## config.mk

```make
export PLATFORM = ihp-sg13g2
export DESIGN_NAME = relogio_ajuste_ctrl_flat
export DESIGN_NICKNAME = d
export VERILOG_FILES = /design/src/rtl/relogio_pkg.sv /design/src/rtl/relogio_ajuste_ctrl_if.sv /design/src/rtl/relogio_ajuste_ctrl_debounce.sv /design/src/rtl/relogio_ajuste_ctrl.sv /design/src/flat_wrapper.sv
export SDC_FILE = /design/constraint.sdc
export NUM_CORES = 1
export LEC_CHECK = 0
export BUFFER_PORTS_ARGS = -buffer_cell sg13g2_buf_1
export CAP_MARGIN = 10
export CORE_ASPECT_RATIO = 1.4
export CORE_MARGIN = 20
export CORE_UTILIZATION = 65
export CTS_CLUSTER_SIZE = 7
export DETAILED_ROUTE_END_ITERATION = 8
export PLACE_DENSITY = 0.87
export SYNTH_ARGS = -nofsm -noshare
export SYNTH_HDL_FRONTEND = slang
export SYNTH_SLANG_ARGS = --single-unit
```

## constraint.sdc

```tcl
create_clock -name clk_100MHz -period 3.3 [get_ports clk_100MHz]
set_input_delay 0.495 -clock clk_100MHz [delete_from_list [all_inputs] [get_ports clk_100MHz]]
set_output_delay 0.495 -clock clk_100MHz [all_outputs]
set_load 0.01 [all_outputs]
```

## src/rtl/relogio_pkg.sv

```systemverilog
// Shared types and limits for the clock/adjust controller.
package relogio_pkg;

    typedef enum logic [1:0] {
        NORMAL  = 2'b00,
        AJ_SEG  = 2'b01,
        AJ_MIN  = 2'b10,
        AJ_HORA = 2'b11
    } modo_t;

    localparam int unsigned CAMPO_W = 6;

    localparam logic [CAMPO_W-1:0] MAX_SEG  = 6'd59;
    localparam logic [CAMPO_W-1:0] MAX_MIN  = 6'd59;
    localparam logic [CAMPO_W-1:0] MAX_HORA = 6'd23;

    // Increment a time field, wrapping to zero past its maximum.
    function automatic logic [CAMPO_W-1:0] inc_wrap(input logic [CAMPO_W-1:0] valor,
                                                    input logic [CAMPO_W-1:0] maximo);
        return (valor == maximo) ? '0 : valor + CAMPO_W'(1);
    endfunction

endpackage

```

## src/rtl/relogio_ajuste_ctrl_if.sv

```systemverilog
// Time/mode bus: the controller writes it, the display/blink path reads it.
interface relogio_ajuste_ctrl_if;
    import relogio_pkg::*;

    logic [CAMPO_W-1:0] segundos;
    logic [CAMPO_W-1:0] minutos;
    logic [CAMPO_W-1:0] horas;
    modo_t              modo_ajuste;

    modport master (output segundos, minutos, horas, modo_ajuste);
    modport slave  (input  segundos, minutos, horas, modo_ajuste);

endinterface

```

## src/rtl/relogio_ajuste_ctrl_debounce.sv

```systemverilog
// Push-button conditioner: 2-FF synchronizer, stability counter, press pulse.
// pulse_c is high in the cycle whose closing edge flips the debounced level 0->1.
module relogio_ajuste_ctrl_debounce #(
    parameter int unsigned DEBOUNCE_CYCLES = 1_000_000
) (
    input  logic clk,
    input  logic reset,
    input  logic btn,
    output logic pulse_c
);

    localparam int unsigned CNT_W = (DEBOUNCE_CYCLES > 1) ? $clog2(DEBOUNCE_CYCLES) : 1;

    logic             sync1;
    logic             sync2;
    logic             level;
    logic [CNT_W-1:0] cnt;
    logic             last_c;

    // Final disagreeing sample of the stability window.
    assign last_c  = (cnt == CNT_W'(DEBOUNCE_CYCLES - 1));
    assign pulse_c = sync2 && !level && last_c;

    // Synchronize, then accept a new level only after an unbroken run of disagreement.
    always_ff @(posedge clk) begin
        if (reset) begin
            sync1 <= 1'b0;
            sync2 <= 1'b0;
            level <= 1'b0;
            cnt   <= '0;
        end else begin
            sync1 <= btn;
            sync2 <= sync1;
            if (sync2 == level) begin
                cnt <= '0;
            end else if (last_c) begin
                level <= sync2;
                cnt   <= '0;
            end else begin
                cnt <= cnt + CNT_W'(1);
            end
        end
    end

endmodule

```

## src/rtl/relogio_ajuste_ctrl.sv

```systemverilog
// HH:MM:SS time keeper with a 4-state adjust FSM driven by two push-buttons.
// Optional auto-exit from adjust after TIMEOUT_S idle seconds: define AJUSTE_TIMEOUT_EN.
module relogio_ajuste_ctrl
    import relogio_pkg::*;
#(
    parameter int unsigned CLK_FREQ        = 100_000_000,
    parameter int unsigned DEBOUNCE_CYCLES = 1_000_000
`ifdef AJUSTE_TIMEOUT_EN
    ,
    parameter int unsigned TIMEOUT_S       = 10
`endif
) (
    input  logic                         clk_100MHz,
    input  logic                         reset,
    input  logic                         btn_modo,
    input  logic                         btn_inc,
    relogio_ajuste_ctrl_if.master        bus
);

    localparam int unsigned TICK_W = (CLK_FREQ > 1) ? $clog2(CLK_FREQ) : 1;
`ifdef AJUSTE_TIMEOUT_EN
    localparam int unsigned TO_W   = (TIMEOUT_S > 1) ? $clog2(TIMEOUT_S) : 1;
`endif

    logic               modo_c;
    logic               inc_c;
    logic               tick_c;
    logic [TICK_W-1:0]  tick_cnt;
    logic [CAMPO_W-1:0] cont_seg;
    logic [CAMPO_W-1:0] cont_min;
    logic [CAMPO_W-1:0] cont_hora;
    modo_t              estado;
`ifdef AJUSTE_TIMEOUT_EN
    logic [TO_W-1:0]    to_cnt;
`endif

    relogio_ajuste_ctrl_debounce #(.DEBOUNCE_CYCLES(DEBOUNCE_CYCLES)) u_deb_modo (
        .clk     (clk_100MHz),
        .reset   (reset),
        .btn     (btn_modo),
        .pulse_c (modo_c)
    );

    relogio_ajuste_ctrl_debounce #(.DEBOUNCE_CYCLES(DEBOUNCE_CYCLES)) u_deb_inc (
        .clk     (clk_100MHz),
        .reset   (reset),
        .btn     (btn_inc),
        .pulse_c (inc_c)
    );

    assign tick_c = (tick_cnt == TICK_W'(CLK_FREQ - 1));

    // Tick divider, adjust FSM and time fields; a mode pulse always wins over inc.
    always_ff @(posedge clk_100MHz) begin
        if (reset) begin
            tick_cnt  <= '0;
            cont_seg  <= '0;
            cont_min  <= '0;
            cont_hora <= '0;
            estado    <= NORMAL;
`ifdef AJUSTE_TIMEOUT_EN
            to_cnt    <= '0;
`endif
        end else begin
            tick_cnt <= tick_c ? '0 : tick_cnt + TICK_W'(1);
            if (estado == NORMAL) begin
                if (tick_c) begin
                    if (cont_seg == MAX_SEG) begin
                        cont_seg <= '0;
                        if (cont_min == MAX_MIN) begin
                            cont_min  <= '0;
                            cont_hora <= inc_wrap(cont_hora, MAX_HORA);
                        end else begin
                            cont_min <= cont_min + CAMPO_W'(1);
                        end
                    end else begin
                        cont_seg <= cont_seg + CAMPO_W'(1);
                    end
                end
                if (modo_c) begin
                    estado <= AJ_SEG;
`ifdef AJUSTE_TIMEOUT_EN
                    to_cnt <= '0;
`endif
                end
            end else if (modo_c) begin
                estado <= modo_t'(2'(estado + 2'd1));
                if (estado == AJ_HORA) begin
                    tick_cnt <= '0;
                end
`ifdef AJUSTE_TIMEOUT_EN
                to_cnt <= '0;
`endif
            end else if (inc_c) begin
                case (estado)
                    AJ_SEG:  cont_seg  <= inc_wrap(cont_seg, MAX_SEG);
                    AJ_MIN:  cont_min  <= inc_wrap(cont_min, MAX_MIN);
                    AJ_HORA: cont_hora <= inc_wrap(cont_hora, MAX_HORA);
                    default: ;
                endcase
`ifdef AJUSTE_TIMEOUT_EN
                to_cnt <= '0;
`endif
            end
`ifdef AJUSTE_TIMEOUT_EN
            else if (tick_c) begin
                if (to_cnt == TO_W'(TIMEOUT_S - 1)) begin
                    estado   <= NORMAL;
                    tick_cnt <= '0;
                    to_cnt   <= '0;
                end else begin
                    to_cnt <= to_cnt + TO_W'(1);
                end
            end
`endif
        end
    end

    assign bus.segundos    = cont_seg;
    assign bus.minutos     = cont_min;
    assign bus.horas       = cont_hora;
    assign bus.modo_ajuste = estado;

endmodule

```

## src/flat_wrapper.sv

```systemverilog
// flat-port wrapper written by rule: the top's interface ports become plain ports
module relogio_ajuste_ctrl_flat import relogio_pkg::*;
#(
    parameter int unsigned CLK_FREQ        = 100_000_000,
    parameter int unsigned DEBOUNCE_CYCLES = 1_000_000

)
  (clk_100MHz, reset, btn_modo, btn_inc, bus_segundos, bus_minutos, bus_horas, bus_modo_ajuste);
  relogio_ajuste_ctrl_if bus_i ();
  input  logic clk_100MHz;
  input  logic reset;
  input  logic btn_modo;
  input  logic btn_inc;
  output wire logic [$bits(bus_i.segundos)-1:0] bus_segundos;
  output wire logic [$bits(bus_i.minutos)-1:0] bus_minutos;
  output wire logic [$bits(bus_i.horas)-1:0] bus_horas;
  output wire logic [$bits(bus_i.modo_ajuste)-1:0] bus_modo_ajuste;
  assign bus_segundos = bus_i.segundos;
  assign bus_minutos = bus_i.minutos;
  assign bus_horas = bus_i.horas;
  assign bus_modo_ajuste = bus_i.modo_ajuste;
  relogio_ajuste_ctrl #(.CLK_FREQ(CLK_FREQ), .DEBOUNCE_CYCLES(DEBOUNCE_CYCLES)) u_core (.clk_100MHz(clk_100MHz), .reset(reset), .btn_modo(btn_modo), .btn_inc(btn_inc), .bus(bus_i));
endmodule
```

* Word level (Yosys, flattened, before mapping)
Cells that the tools add are included.
** Cells by class
- Add/subtract/negate cells :: 7
- Equality and inequality tests :: 15
- Muxes and demuxes :: 28
- Bitwise logic cells :: 2
- Reductions and logical operators :: 18
** Operators by type and width (count)
- 6-bit 2-to-1 mux :: 21
- 27-bit 2-to-1 mux :: 4
- 20-bit by 1-bit adder with 20-bit output, second input constant :: 2
- 20-bit equality test, second input constant :: 2
- 27-bit by 1-bit adder with 27-bit output, second input constant :: 1
- 27-bit equality test, second input constant :: 1
- 6-bit by 1-bit adder with 6-bit output, second input constant :: 3
- 6-bit equality test, second input constant :: 2
- 2-bit nonzero test :: 4
- 6-bit by 5-bit equality test with 1-bit output, second input constant :: 1
- 2-bit 2-to-1 mux :: 3
- 2-bit != test, second input constant :: 3
- 6-bit AND reduction :: 1
- 3-bit OR reduction :: 2
- 5-bit AND reduction :: 1
- 2-bit equality test, second input constant :: 2
- 1-bit logical AND :: 4
- 2-bit AND reduction :: 2
- 4-bit AND reduction :: 1
- 2-bit by 1-bit adder with 2-bit output, second input constant :: 1
- 1-bit equality test :: 2
- 2-bit by 1-bit equality test with 1-bit output, second input constant :: 1
- 1-bit zero test :: 2
- 2-bit zero test :: 1
- other kinds (2) :: 3
** Storage, ports and cells
- Register bits :: 93
- Output and inout port bits :: 20

* Logic depth before layout (Yosys ltp)
Gate-level depths: netlist (run 1).
- Depth in word-level cells :: 6
- Gate-level depth with buffers :: 11
- Gate-level depth less buffers :: 6

* Hierarchy
A second synthesis (run 1) with hierarchy kept.
** Second synthesis, totals
- Cell total of the unflattened synthesis :: 483
- Area, all modules :: 8602.0 sq um
** Modules (own cells, without submodules)
- relogio_ajuste_ctrl :: times used 1, cells an instance 261, area an instance 4457.9 sq um, seq. area each 2302.5 sq um
- relogio_ajuste_ctrl_debounce at u_core.u_deb_modo :: times used 1, cells an instance 110, area an instance 2097.4 sq um, seq. area each 1126.7 sq um
- relogio_ajuste_ctrl_debounce at u_core.u_deb_inc :: times used 1, cells an instance 112, area an instance 2046.6 sq um, seq. area each 1126.7 sq um

* Worst setup path before layout (run 1)
OpenSTA, ideal clock, no wires.
- Path kind :: register to register
- From :: register u_core.tick_cnt[0]
- To :: register u_core.cont_hora[5] (netlist: u_core.bus.horas[5])
- Library setup time :: 0.122 ns
- Data arrival time :: 1.243 ns
- Setup slack :: 1.936 ns
- Stages on the path, launching flop included :: 8
- Period minus slack after synthesis :: 1.364 ns
- Cell sequence :: dfrbpq_1 > buf_8 > and4_1 > nand4_1 > nor4_1 > a22oi_1 > nor4_1 > mux2_1
** On the way
- Longest elaborated chain between the ends :: 3
** RTL lines
- from (decl) :: line relogio_ajuste_ctrl.sv:28 : logic [TICK_W-1:0] tick_cnt;
- from (signal assigned) :: line relogio_ajuste_ctrl.sv:65 : tick_cnt <= tick_c ? '0 : tick_cnt + TICK_W'(1);
- 27-bit equality test :: line relogio_ajuste_ctrl.sv:51 : assign tick_c = (tick_cnt == TICK_W'(CLK_FREQ - 1));
- 2-bit by 1-bit != test with 1-bit output (no line)
- 6-bit AND reduction (no line)
- to (signal assigned) :: line relogio_ajuste_ctrl.sv:72 : cont_hora <= inc_wrap(cont_hora, MAX_HORA);
- to (signal assigned) :: line relogio_ajuste_ctrl.sv:98 : AJ_HORA: cont_hora <= inc_wrap(cont_hora, MAX_HORA);
- to (decl) :: line relogio_ajuste_ctrl.sv:31 : logic [CAMPO_W-1:0] cont_hora;
No other way between the ends.
A chain may end at the register's enable or synchronous reset.

* Final worst setup path (run 1)
- From :: register u_core.u_deb_modo.cnt[0]
- To :: register u_core.cont_min[4] (netlist: u_core.bus.minutos[4])
** On the way
- Longest elaborated chain between the ends :: 4
** RTL lines
- from (decl) :: line relogio_ajuste_ctrl_debounce.sv:17 : logic [CNT_W-1:0] cnt;
- from (signal assigned) :: line relogio_ajuste_ctrl_debounce.sv:40 : cnt <= cnt + CNT_W'(1);
- 20-bit equality test :: line relogio_ajuste_ctrl_debounce.sv:21 : assign last_c = (cnt == CNT_W'(DEBOUNCE_CYCLES - 1));
- 1-bit logical AND :: line relogio_ajuste_ctrl_debounce.sv:22 : assign pulse_c = sync2 && !level && last_c;
- 2-bit != test (no line)
- 5-bit AND reduction (no line)
- to (signal assigned) :: line relogio_ajuste_ctrl.sv:74 : cont_min <= cont_min + CAMPO_W'(1);
- to (signal assigned) :: line relogio_ajuste_ctrl.sv:97 : AJ_MIN: cont_min <= inc_wrap(cont_min, MAX_MIN);
- to (decl) :: line relogio_ajuste_ctrl.sv:30 : logic [CAMPO_W-1:0] cont_min;
No other way between the ends.

==> results by group, run 1 <==
Logic synthesis
  • Gate Count Post-Synth: 515
  • Post-synthesis cell type count: 31
  • Ys Warns: 1
  • Top FF cell, synth: dfrbpq_1
  • Mux share of post-synthesis cell area: 0.413%
  • Largest family of logic cells by synthesized area: simple AND/OR/NAND/NOR gates
  • Complex-gate fraction of the synthesized area: 4.54%
  • Xor-xnor portion of the synthesized cell area: 11.1%
  • Syn avg cell area: 17.1 um^2
  • Simple-Gate Fraction of Synth Area: 28.0%
  • Seq/Total Area, Yosys: 51.8%
  • #FFs+latches synth: 93
  • Cell Area, Synth: 0.00879 mm^2

Worst hold path
  • Hold Path Class: flop to flop
  • HP Start: u_core.u_deb_inc.sync1

Clock network
  • CTS buffer count: 17
  • Cts hold-fix bufs: 0
  • Clk slew on worst S/H paths: 0.03 ns
  • Root Buffer: buf_4
  • CTS tree: built
  • Max Buffers Root-to-Sink: 2
  • Post-CTS Setup Bufs: 0
  • Clock Latency Late Sink: 0.34 ns
  • Clock sink count: 93
  • CTS H-tree depth: 4
  • CTS resizes: 0

Global route
  • Tot GR Track Use: 7.61%
  • First-pass GRT wire length: 21.7 mm
  • Largest net degree at the start of global routing: 17
  • Number of global-route vias before repair: 3587
  • Total gr overflow: 0
  • Antenna violations before repair: 0

Floorplan
  • IO Count: 24
  • Die area: 0.0246 mm^2
  • Initial Util: 67.9%
  • Std cell rows: 35
  • TAP cells: 0
  • Core region area: 0.0130 mm^2
  • Die Wd: 138 um
  • Die Span Y: 178 um

Critical path
  • Largest stage delay, worst path: 0.33 ns
  • Type of origin of the critical path: flop
  • Worst-path cell chain: nand4_1 -> or2_1 -> or4_1 -> a22oi_1 -> buf_1 -> or3_1 -> a21oi_1
  • FF-to-FF Start: u_core.u_deb_modo.cnt[0]
  • Crit path max-delay cell type: nand4_1
  • Required @ worst endpoint: 3.51 ns
  • Crit Path Category: flop to flop
  • Worst setup path start: u_core.u_deb_modo.cnt[0]
  • Arrival time at the worst endpoint: 2.01 ns
  • Worst Setup End Kind: flop
  • CP max FO: 8

STA
  • Hold WS: 0.262 ns
  • Final Setup Violations: 0
  • Slew headroom: 81.3%
  • Layout Skew: 0.00900 ns
  • Final Hold Viols: 0
  • RSZ-0062 raised after global routing: no
  • Worst-Margin Slew: 0.469 ns
  • TNS Setup: 0 ns
  • Final slew viol count: 0
  • Fin crit share: 54.6%
  • Min cycle time layout: 1.80 ns
  • Max-fanout violation count: 1
  • Max Clock Freq: 555 MHz

Pwr
  • Pleak: 235 nW
  • IR drop worst, VDD: 3.25 mV
  • Power Dens Cells: 223 mW/mm^2

Route
  • DR pass1 iterations: 4
  • WL Metal3: 4.56 mm
  • Final wirelength: 12.7 mm
  • DR WL Metal4: 443 um
  • Post-route ant nets: 0
  • Via-per-instance ratio: 5.67
  • Initial DRC Count: 283
  • Via count: 3597
  • Routed wire per std cell: 20.0 um
  • # DRC: 0
  • Wire length on Metal2: 7.69 mm

Outcome
  • Failing checks: max-fanout violations
  • Status: finished with violations

Placement
  • Routability cong.: 0.483
  • DP Wirelength: 9.68 mm
  • IO buf count: 23

Finish
  • Nets@finish: 637
  • Share of layout cells above drive strength 1: 3.79%
  • # diodes: 0
  • P&R area growth vs syn: 12.1%

Job
  • Maxcap violations: 0
## area by class of cell
cell class | instances | area [um^2]
clock buffer | 17 | 392
clock inverter | 3 | 16.3
fill | 554 | 3100
inverter | 16 | 87.1
multi-input combinational | 376 | 3870
sequential | 93 | 4560
tie | 93 | 675
timing repair buffer | 36 | 261
## worst paths after layout
path                             to  slack, ns  cells after the start
max           u_core.bus.minutos[4]       1.50                      7
min          u_core.u_deb_inc.sync2       0.26                      1
max reg2reg   u_core.bus.minutos[4]       1.50                      7
min reg2reg  u_core.u_deb_inc.sync2       0.26                      1
## cell usage in the layout, fill, tap and decap left out
master,instances
dfrbpq_1,93
tiehi,93
nor2_1,87
xnor2_1,39
nand2_1,38
buf_1,36
xor2_1,28
nand4_1,20
nand3_1,20
inv_1,19
o21ai_1,18
a21oi_1,17
buf_8,16
nor2b_1,15
or4_1,12
nand2b_1,11
nor3_1,11
nor4_1,9
and4_1,9
or3_1,9
and2_1,8
or2_1,6
nor4_2,4
a22oi_1,4
a21o_1,3
nand3b_1,3
nor3_2,2
mux2_1,2
or4_2,1
buf_4,1
## logic make-up (layout without fill, tap and decap cells)
kind of cell / count (synthesis) / after routing
muxes: 2 / 2
DFF: 93 / 93
and+or+nand+nor: 265 / 265
xor gates and xnor gates: 67 / 67
AOI/OAI and AO/OA: 42 / 42
other: 1 / 93
buffers and inverters: 45 / 72
## critical path: cells and delay by family (launching register included)
family          cells  cell delay [ns]
flops               1             0.24
buf+inv             1             0.21
simple gates        4             0.97
compound gates      2             0.26
## report_power, final
part	switching [mW]	internal, mW	total, mW
combinational	0.0235	0.00640	0.0299
sequential	0.00362	1.53	1.53
clock	0.267	0.368	0.635
total	0.294	1.90	2.20
## synth_stat cells, drive strengths merged (4+ instances only)
master / n / share of area (%)
nand3: 20 / 2.1
xnor2: 39 / 6.4
nand4: 20 / 2.5
nor2: 87 / 7.2
inv: 16 / 0.99
and4: 9 / 1.5
a22oi: 4 / 0.49
o21ai: 18 / 1.9
nor2b: 15 / 1.5
and2: 8 / 0.83
or2: 6 / 0.62
nand2: 38 / 3.1
nor4: 13 / 2.1
or3: 9 / 1.3
nand2b: 11 / 1.1
xor2: 28 / 4.6
buf: 29 / 3.1
nor3: 13 / 1.5
or4: 13 / 2.2
a21oi: 17 / 1.8
dfrbpq: 93 / 52
## per-layer routing
layer / GRT usage (%) / share of wire (%)
Metal2: 22.7 / 61
Metal3: 9.54 / 36
Metal4: 0 / 3.5
Metal5: 0 / 0
## metrics by stage
step	setup slack, ns	std cells	cell area (um^2)	total power, mW	util [%]
global route	1.36	634	9860	2.26	76.1
floorplan	1.94	607	9460	1.58	-
CTS	1.52	634	9860	2.21	76.1
detailed placement	1.56	614	9450	1.58	72.9
finish	1.50	634	9860	2.20	76.1
global placement	1.67	614	9450	1.58	72.9
## state kept, by name, indices dropped and copies added, names as in the netlist, 2 cells and up
register                count
u_core.u_deb_inc.cnt       20
u_core.bus.modo_ajuste      2
u_core.bus.horas            6
u_core.u_deb_modo.cnt      20
u_core.tick_cnt            27
u_core.bus.minutos          6
u_core.bus.segundos         6
Note: power is estimated with default switching activity, not from simulation.
==> run 2: changes to the inputs <==
--- a/config.mk
+++ b/config.mk
@@ -9,10 +9,10 @@
 export CAP_MARGIN = 10
 export CORE_ASPECT_RATIO = 1.4
 export CORE_MARGIN = 20
-export CORE_UTILIZATION = 65
+export CORE_UTILIZATION = 61
 export CTS_CLUSTER_SIZE = 7
 export DETAILED_ROUTE_END_ITERATION = 8
-export PLACE_DENSITY = 0.87
+export PLACE_DENSITY = 0.82
 export SYNTH_ARGS = -nofsm -noshare
 export SYNTH_HDL_FRONTEND = slang
 export SYNTH_SLANG_ARGS = --single-unit
==> constraint.sdc (replaced) <==
create_clock -name clk_100MHz -period 1.8 [get_ports clk_100MHz]
set_input_delay 0.27 -clock clk_100MHz [delete_from_list [all_inputs] [get_ports clk_100MHz]]
set_output_delay 0.27 -clock clk_100MHz [all_outputs]
set_load 0.01 [all_outputs]
==> results by group, run 2 (synthesis results as in run 1) <==
Outcome
  • Status: finished with violations
  • Failing checks: max-fanout violations

Clock network
  • Clock Latency Late Sink: 0.34 ns (about the same)
  • Cts hold-fix bufs: 0 (unchanged)
  • Max Buffers Root-to-Sink: 2 (unchanged)
  • CTS H-tree depth: 4 (unchanged)
  • CTS buffer count: 17 (unchanged)
  • CTS tree: built
  • Clk slew on worst S/H paths: 0.03 ns (about the same)
  • Clock sink count: 93 (unchanged)
  • Post-CTS Setup Bufs: 0 (unchanged)
  • CTS resizes: 0 (unchanged)
  • Root Buffer: buf_4

Finish
  • Nets@finish: 643 (+0.94%)
  • # diodes: 0 (unchanged)
  • P&R area growth vs syn: 12.6%
  • Max FFs per register: 27 (unchanged)
  • Regs by FF count: u_core.tick_cnt (27), u_core.u_deb_inc.cnt (20), u_core.u_deb_modo.cnt (20)
  • Share of layout cells above drive strength 1: 3.75% (-0.035 points)
  • Top reg by flops: u_core.tick_cnt
  • Most frequent cells in the layout: 93 x dfrbpq_1, 93 x tiehi, 87 x nor2_1

Route
  • Post-route ant nets: 0 (unchanged)
  • # DRC: 0 (unchanged)
  • Via-per-instance ratio: 5.47 (-3.6%)
  • Routed wire per std cell: 19.2 um (-3.9%)
  • Via count: 3502 (-2.6%)
  • DR pass1 iterations: 4 (unchanged)
  • Initial DRC Count: 190 (-33%)
  • Final wirelength: 12.3 mm (-3.0%)

Floorplan
  • Core region area: 0.0138 mm^2 (+6.4%)
  • Die Wd: 141 um (+2.3%)
  • Die area: 0.0258 mm^2 (+4.9%)
  • Die Span Y: 182 um (+2.5%)
  • Initial Util: 63.8% (-4.1 points)
  • TAP cells: 0 (unchanged)
  • Std cell rows: 36 (+2.9%)
  • IO Count: 24 (unchanged)

Placement
  • Routability cong.: 0.467 (-3.4%)
  • Post-Place Worst Slack: 0.157 ns (-1.40 ns)
  • IO buf count: 23 (unchanged)
  • DP Wirelength: 9.64 mm (-0.44%)

Critical path
  • Required @ worst endpoint: 2.02 ns (-1.49 ns)
  • Worst Setup End Kind: flop
  • CP max FO: 5 (-3)
  • Arrival time at the worst endpoint: 1.86 ns (-0.15 ns)
  • Crit Path Category: flop to flop
  • Type of origin of the critical path: flop

STA
  • Final Hold Viols: 0 (unchanged)
  • Final setup margin: 0.161 ns (-1.34 ns)
  • Final Setup Violations: 0 (unchanged)
  • Worst-Margin Slew: 0.356 ns (-0.113 ns)
  • TNS Setup: 0 ns (unchanged)
  • Fin crit share: 91.1% (+36 points)
  • Min cycle time layout: 1.64 ns (-0.164 ns)
  • Layout Skew: 0.00595 ns (-0.00304 ns)
  • Max-fanout violation count: 1 (unchanged)
  • Final slew viol count: 0 (unchanged)
  • Max Clock Freq: 610 MHz (+10%)
  • RSZ-0062 raised after global routing: no
  • Slew headroom: 85.8% (+4.5 points)

Worst hold path
  • Hold Path Class: input port to flop

Global route
  • Total gr overflow: 0 (unchanged)
  • Largest net degree at the start of global routing: 17 (unchanged)
  • First-pass GRT wire length: 20.4 mm (-6.0%)
  • Number of global-route vias before repair: 3442 (-4.0%)
  • Tot GR Track Use: 6.93% (-0.68 points)
  • Antenna violations before repair: 0 (unchanged)

Pwr
  • Total power: 4.02 mW (+83%)
  • Power Dens Cells: 407 mW/mm^2 (+82%)
  • Pleak: 283 nW (+20%)
  • IR drop worst, VDD: 3.28 mV (+0.83%)

Job
  • Maxcap violations: 0 (unchanged)
## run 2: path summary, 6_finish.rpt
kind	endpoint	start	cells after the start	slack, ns
max	u_core.bus.horas[5]	u_core.tick_cnt[1]	6	0.16
min	u_core.u_deb_inc.sync1	btn_inc	2	0.08
max reg2reg	u_core.bus.horas[5]	u_core.tick_cnt[1]	6	0.16
min reg2reg	u_core.u_deb_inc.sync2	u_core.u_deb_inc.sync1	1	0.26
## run 2: routing by layer
| layer | GRT usage (%) | wire (um) | share of wire, % | up-vias |
|---|---|---|---|---|
| Metal3 | 9.02 | 4420 | 36 | 56 |
| Metal2 | 19.9 | 7530 | 61 | 1483 |
| Metal1 | - | - | - | 1963 |
| Metal5 | 0 | 0 | 0 | - |
| Metal4 | 0.0535 | 358 | 2.9 | 0 |
## run 2: area by class of cell
type,count,area (um^2)
clock buffer,17,392
clock inverter,3,16.3
fill,619,3880
inverter,16,87.1
multi-input combinational,376,3870
sequential,93,4560
tie,93,675
timing repair buffer,42,305
## run 2: report_power, final
part | switching (mW) | total (mW) | internal [mW]
combinational | 0.0429 | 0.0548 | 0.0119
sequential | 0.00611 | 2.81 | 2.80
clock | 0.483 | 1.16 | 0.675
total | 0.532 | 4.02 | 3.49
## run 2: critical path, stage by stage, from the launching register on
cell	delay [ns]
dfrbpq_1	0.22
and4_1	0.21
nand4_1	0.19
nor4_1	0.26
a22oi_1	0.24
nor4_1	0.20
mux2_1	0.20
## run 2: stage by stage
stage,area [um^2],cells,util (%),hold slack (ns)
after floorplan,9460,607,-,0.246
after global placement,9490,620,68.9,0.250
after detailed placement,9490,620,68.9,0.250
after CTS,9900,640,71.8,0.0607
after global routing,9900,640,71.8,0.0598
final,9900,640,71.8,0.0838
==> run 3: changes to the inputs <==
==> constraint.sdc (replaced) <==
create_clock -name clk_100MHz -period 1.8 [get_ports clk_100MHz]
set_input_delay 0.36 -clock clk_100MHz [delete_from_list [all_inputs] [get_ports clk_100MHz]]
set_output_delay 0.36 -clock clk_100MHz [all_outputs]
set_load 0.01 [all_outputs]
==> results by group, run 3 (synthesis results as in run 1) <==
Pwr
  • Internal Power: 3.49 mW (about the same)
  • Pleak: 277 nW (-2.0%)
  • Seq pwr share: 69.6% (-0.2 points)
  • P_sw: 548 uW (+2.9%)
  • Power Dens Cells: 407 mW/mm^2 (+0.13%)
  • Clock Power Share: 29.0% (+0.2 points)
  • IR drop worst, VDD: 7.20 mV (+120%)
  • Sw Share: 13.6% (+0.33 points)
  • Total power: 4.04 mW (+0.40%)
  • Logic pwr share: 1.4% (about the same)

Clock network
  • CTS H-tree depth: 4 (unchanged)
  • Root Buffer: buf_4
  • Clock Latency Late Sink: 0.34 ns (about the same)
  • Clk slew on worst S/H paths: 0.04 ns (about the same)
  • CTS buffer count: 17 (unchanged)
  • Clock sink count: 93 (unchanged)
  • Cts hold-fix bufs: 0 (unchanged)
  • Max Buffers Root-to-Sink: 2 (unchanged)
  • CTS tree: built

Worst hold path
  • WHS Path Cells: 2 (unchanged)
  • HP Start: btn_modo
  • Hold EP: u_core.u_deb_modo.sync1
  • Hold Path Class: input port to flop

Global route
  • Number of global-route vias before repair: 3596 (+4.5%)
  • Tot GR Track Use: 7.43% (+0.51 points)
  • First-pass GRT wire length: 22.0 mm (+7.5%)
  • Total gr overflow: 0 (unchanged)
  • Largest net degree at the start of global routing: 17 (unchanged)
  • Antenna violations before repair: 0 (unchanged)

Finish
  • Finished Layout Cells: 642 (+0.31%)
  • # diodes: 0 (unchanged)
  • Layout fillers: 647 (+4.5%)
  • Max FFs per register: 27 (unchanged)
  • Most frequent cells in the layout: 93 x dfrbpq_1, 93 x tiehi, 87 x nor2_1
  • Top reg by flops: u_core.tick_cnt
  • Nets@finish: 645 (+0.31%)
  • Share of layout cells above drive strength 1: 4.05% (+0.30 points)
  • Regs by FF count: u_core.tick_cnt (27), u_core.u_deb_inc.cnt (20), u_core.u_deb_modo.cnt (20)
  • P&R area growth vs syn: 12.9%

STA
  • Final slew viol count: 0 (unchanged)
  • RSZ-0062 raised after global routing: no
  • Slew headroom: 84.2% (-1.6 points)
  • Final Setup Violations: 0 (unchanged)
  • Min cycle time layout: 1.63 ns (-0.0102 ns)
  • Layout Skew: 0.00510 ns (-0.000850 ns)
  • Max-fanout violation count: 1 (unchanged)
  • Max Clock Freq: 614 MHz (+0.62%)
  • TNS Setup: 0 ns (unchanged)
  • Hold WS: 0.164 ns (+0.0804 ns)
  • Fin crit share: 90.5% (-0.56 points)
  • Final Hold Viols: 0 (unchanged)
  • Worst-Margin Slew: 0.396 ns (+0.0398 ns)

Critical path
  • Required @ worst endpoint: 2.01 ns (about the same)
  • CP Buf/Inv Count: 2 (+2)
  • Worst setup path start: u_core.tick_cnt[20]
  • Arrival time at the worst endpoint: 1.84 ns (-0.02 ns)
  • Worst reg2reg endpoint: u_core.bus.segundos[4]
  • Type of origin of the critical path: flop
  • Worst Setup End Kind: flop
  • Largest stage delay, worst path: 0.23 ns (-0.03 ns)
  • CP top delay family: simple AND/OR/NAND/NOR gates
  • Worst-path cell chain: and4_1 -> nand4_1 -> buf_2 -> nor3_2 -> a22oi_1 -> buf_1 -> or4_1 -> a21oi_1
  • Crit Path Category: flop to flop
  • Flop2flop setup slack: 0.17 ns (about the same)
  • CP max FO: 8 (+3)
  • Crit path max-delay cell type: dfrbpq_1
  • Reg2Reg Depth: 8 (+2)
  • FF-to-FF Start: u_core.tick_cnt[20]

Route
  • Final wirelength: 13.1 mm (+6.5%)
  • Initial DRC Count: 216 (+14%)
  • # DRC: 0 (unchanged)
  • Post-route ant nets: 0 (unchanged)
  • Via count: 3668 (+4.7%)
  • Routed wire per std cell: 20.4 um (+6.1%)
  • DR pass1 iterations: 4 (unchanged)
  • Via-per-instance ratio: 5.71 (+4.4%)

Placement
  • Routability cong.: 0.467 (unchanged)
  • DP Wirelength: 10.1 mm (+4.7%)
  • Total placed cells including tap cells: 621 (+0.16%)
  • IO buf count: 23 (unchanged)

Floorplan
  • TAP cells: 0 (unchanged)
  • Std cell rows: 36 (unchanged)
  • Die area: 0.0258 mm^2 (unchanged)
  • Die Span Y: 182 um (unchanged)
  • Die Wd: 141 um (unchanged)
  • Core region area: 0.0138 mm^2 (unchanged)
  • Initial Util: 63.8% (unchanged)
  • IO Count: 24 (unchanged)

Outcome
  • Status: finished with violations
  • Failing checks: max-fanout violations

Job
  • Maxcap violations: 0 (unchanged)
-- run 3: cell type report --
class	count	area [um^2]	area share (%)
clock inverter	3	16.3	0.165
multi-input combinational	376	3880	39.1
sequential	93	4560	45.9
clock buffer	17	392	3.95
inverter	16	87.1	0.877
tie	93	675	6.80
timing repair buffer	44	321	3.24
-- run 3: how the worst max path moves through the flow --
stage	end	slack, ns	depth (start not counted)
6_report	u_core.bus.segundos[4]	0.17	8
5_1_grt	u_core.bus.minutos[5]	0.02	8
4_1_cts	u_core.bus.horas[5]	0.05	6
3_5_place_dp	u_core.bus.horas[5]	0.05	6
3_3_place_gp	u_core.bus.horas[5]	0.09	6
2_1_floorplan	u_core.bus.horas[5]	0.44	7
-- run 3: routing by layer --
metal | GRT usage (%) | vias to the layer above | routed length [um] | part of all wire (%)
Metal2 | 21.7 | 1601 | 7980 | 61
Metal4 | 0.0713 | 0 | 501 | 3.8
Metal3 | 9.40 | 90 | 4640 | 35
Metal5 | 0 | - | 0 | 0
Metal1 | - | 1977 | - | -
-- run 3: power groups by stage --
| stage | sequential [mW] | clock (mW) | combinational, mW |
|---|---|---|---|
| 5_1_grt | 2.81 | 1.28 | 0.0652 |
| 6_report | 2.81 | 1.17 | 0.0561 |
| 4_1_cts | 2.81 | 1.20 | 0.0529 |
| 3_5_place_dp | 2.84 | 0 | 0.0527 |
| 3_3_place_gp | 2.84 | 0 | 0.0516 |
| 2_1_floorplan | 2.84 | 0 | 0.0492 |
-- run 3: through the flow --
stage,instance area (um^2),setup WS [ns],utilization (%)
floorplan,9460,0.436,-
detailed placement,9500,0.0538,68.9
global placement,9500,0.0859,68.9
global route,9930,0.0236,72.0
CTS,9910,0.0464,71.9
finish,9930,0.171,72.0
-- run 3: repair_timing --
action,4_1_cts,5_1_grt
setup buffers,0,1
hold endpoints to repair,0,0
endpoints found under the setup margin,0,2
resized for setup,0,1
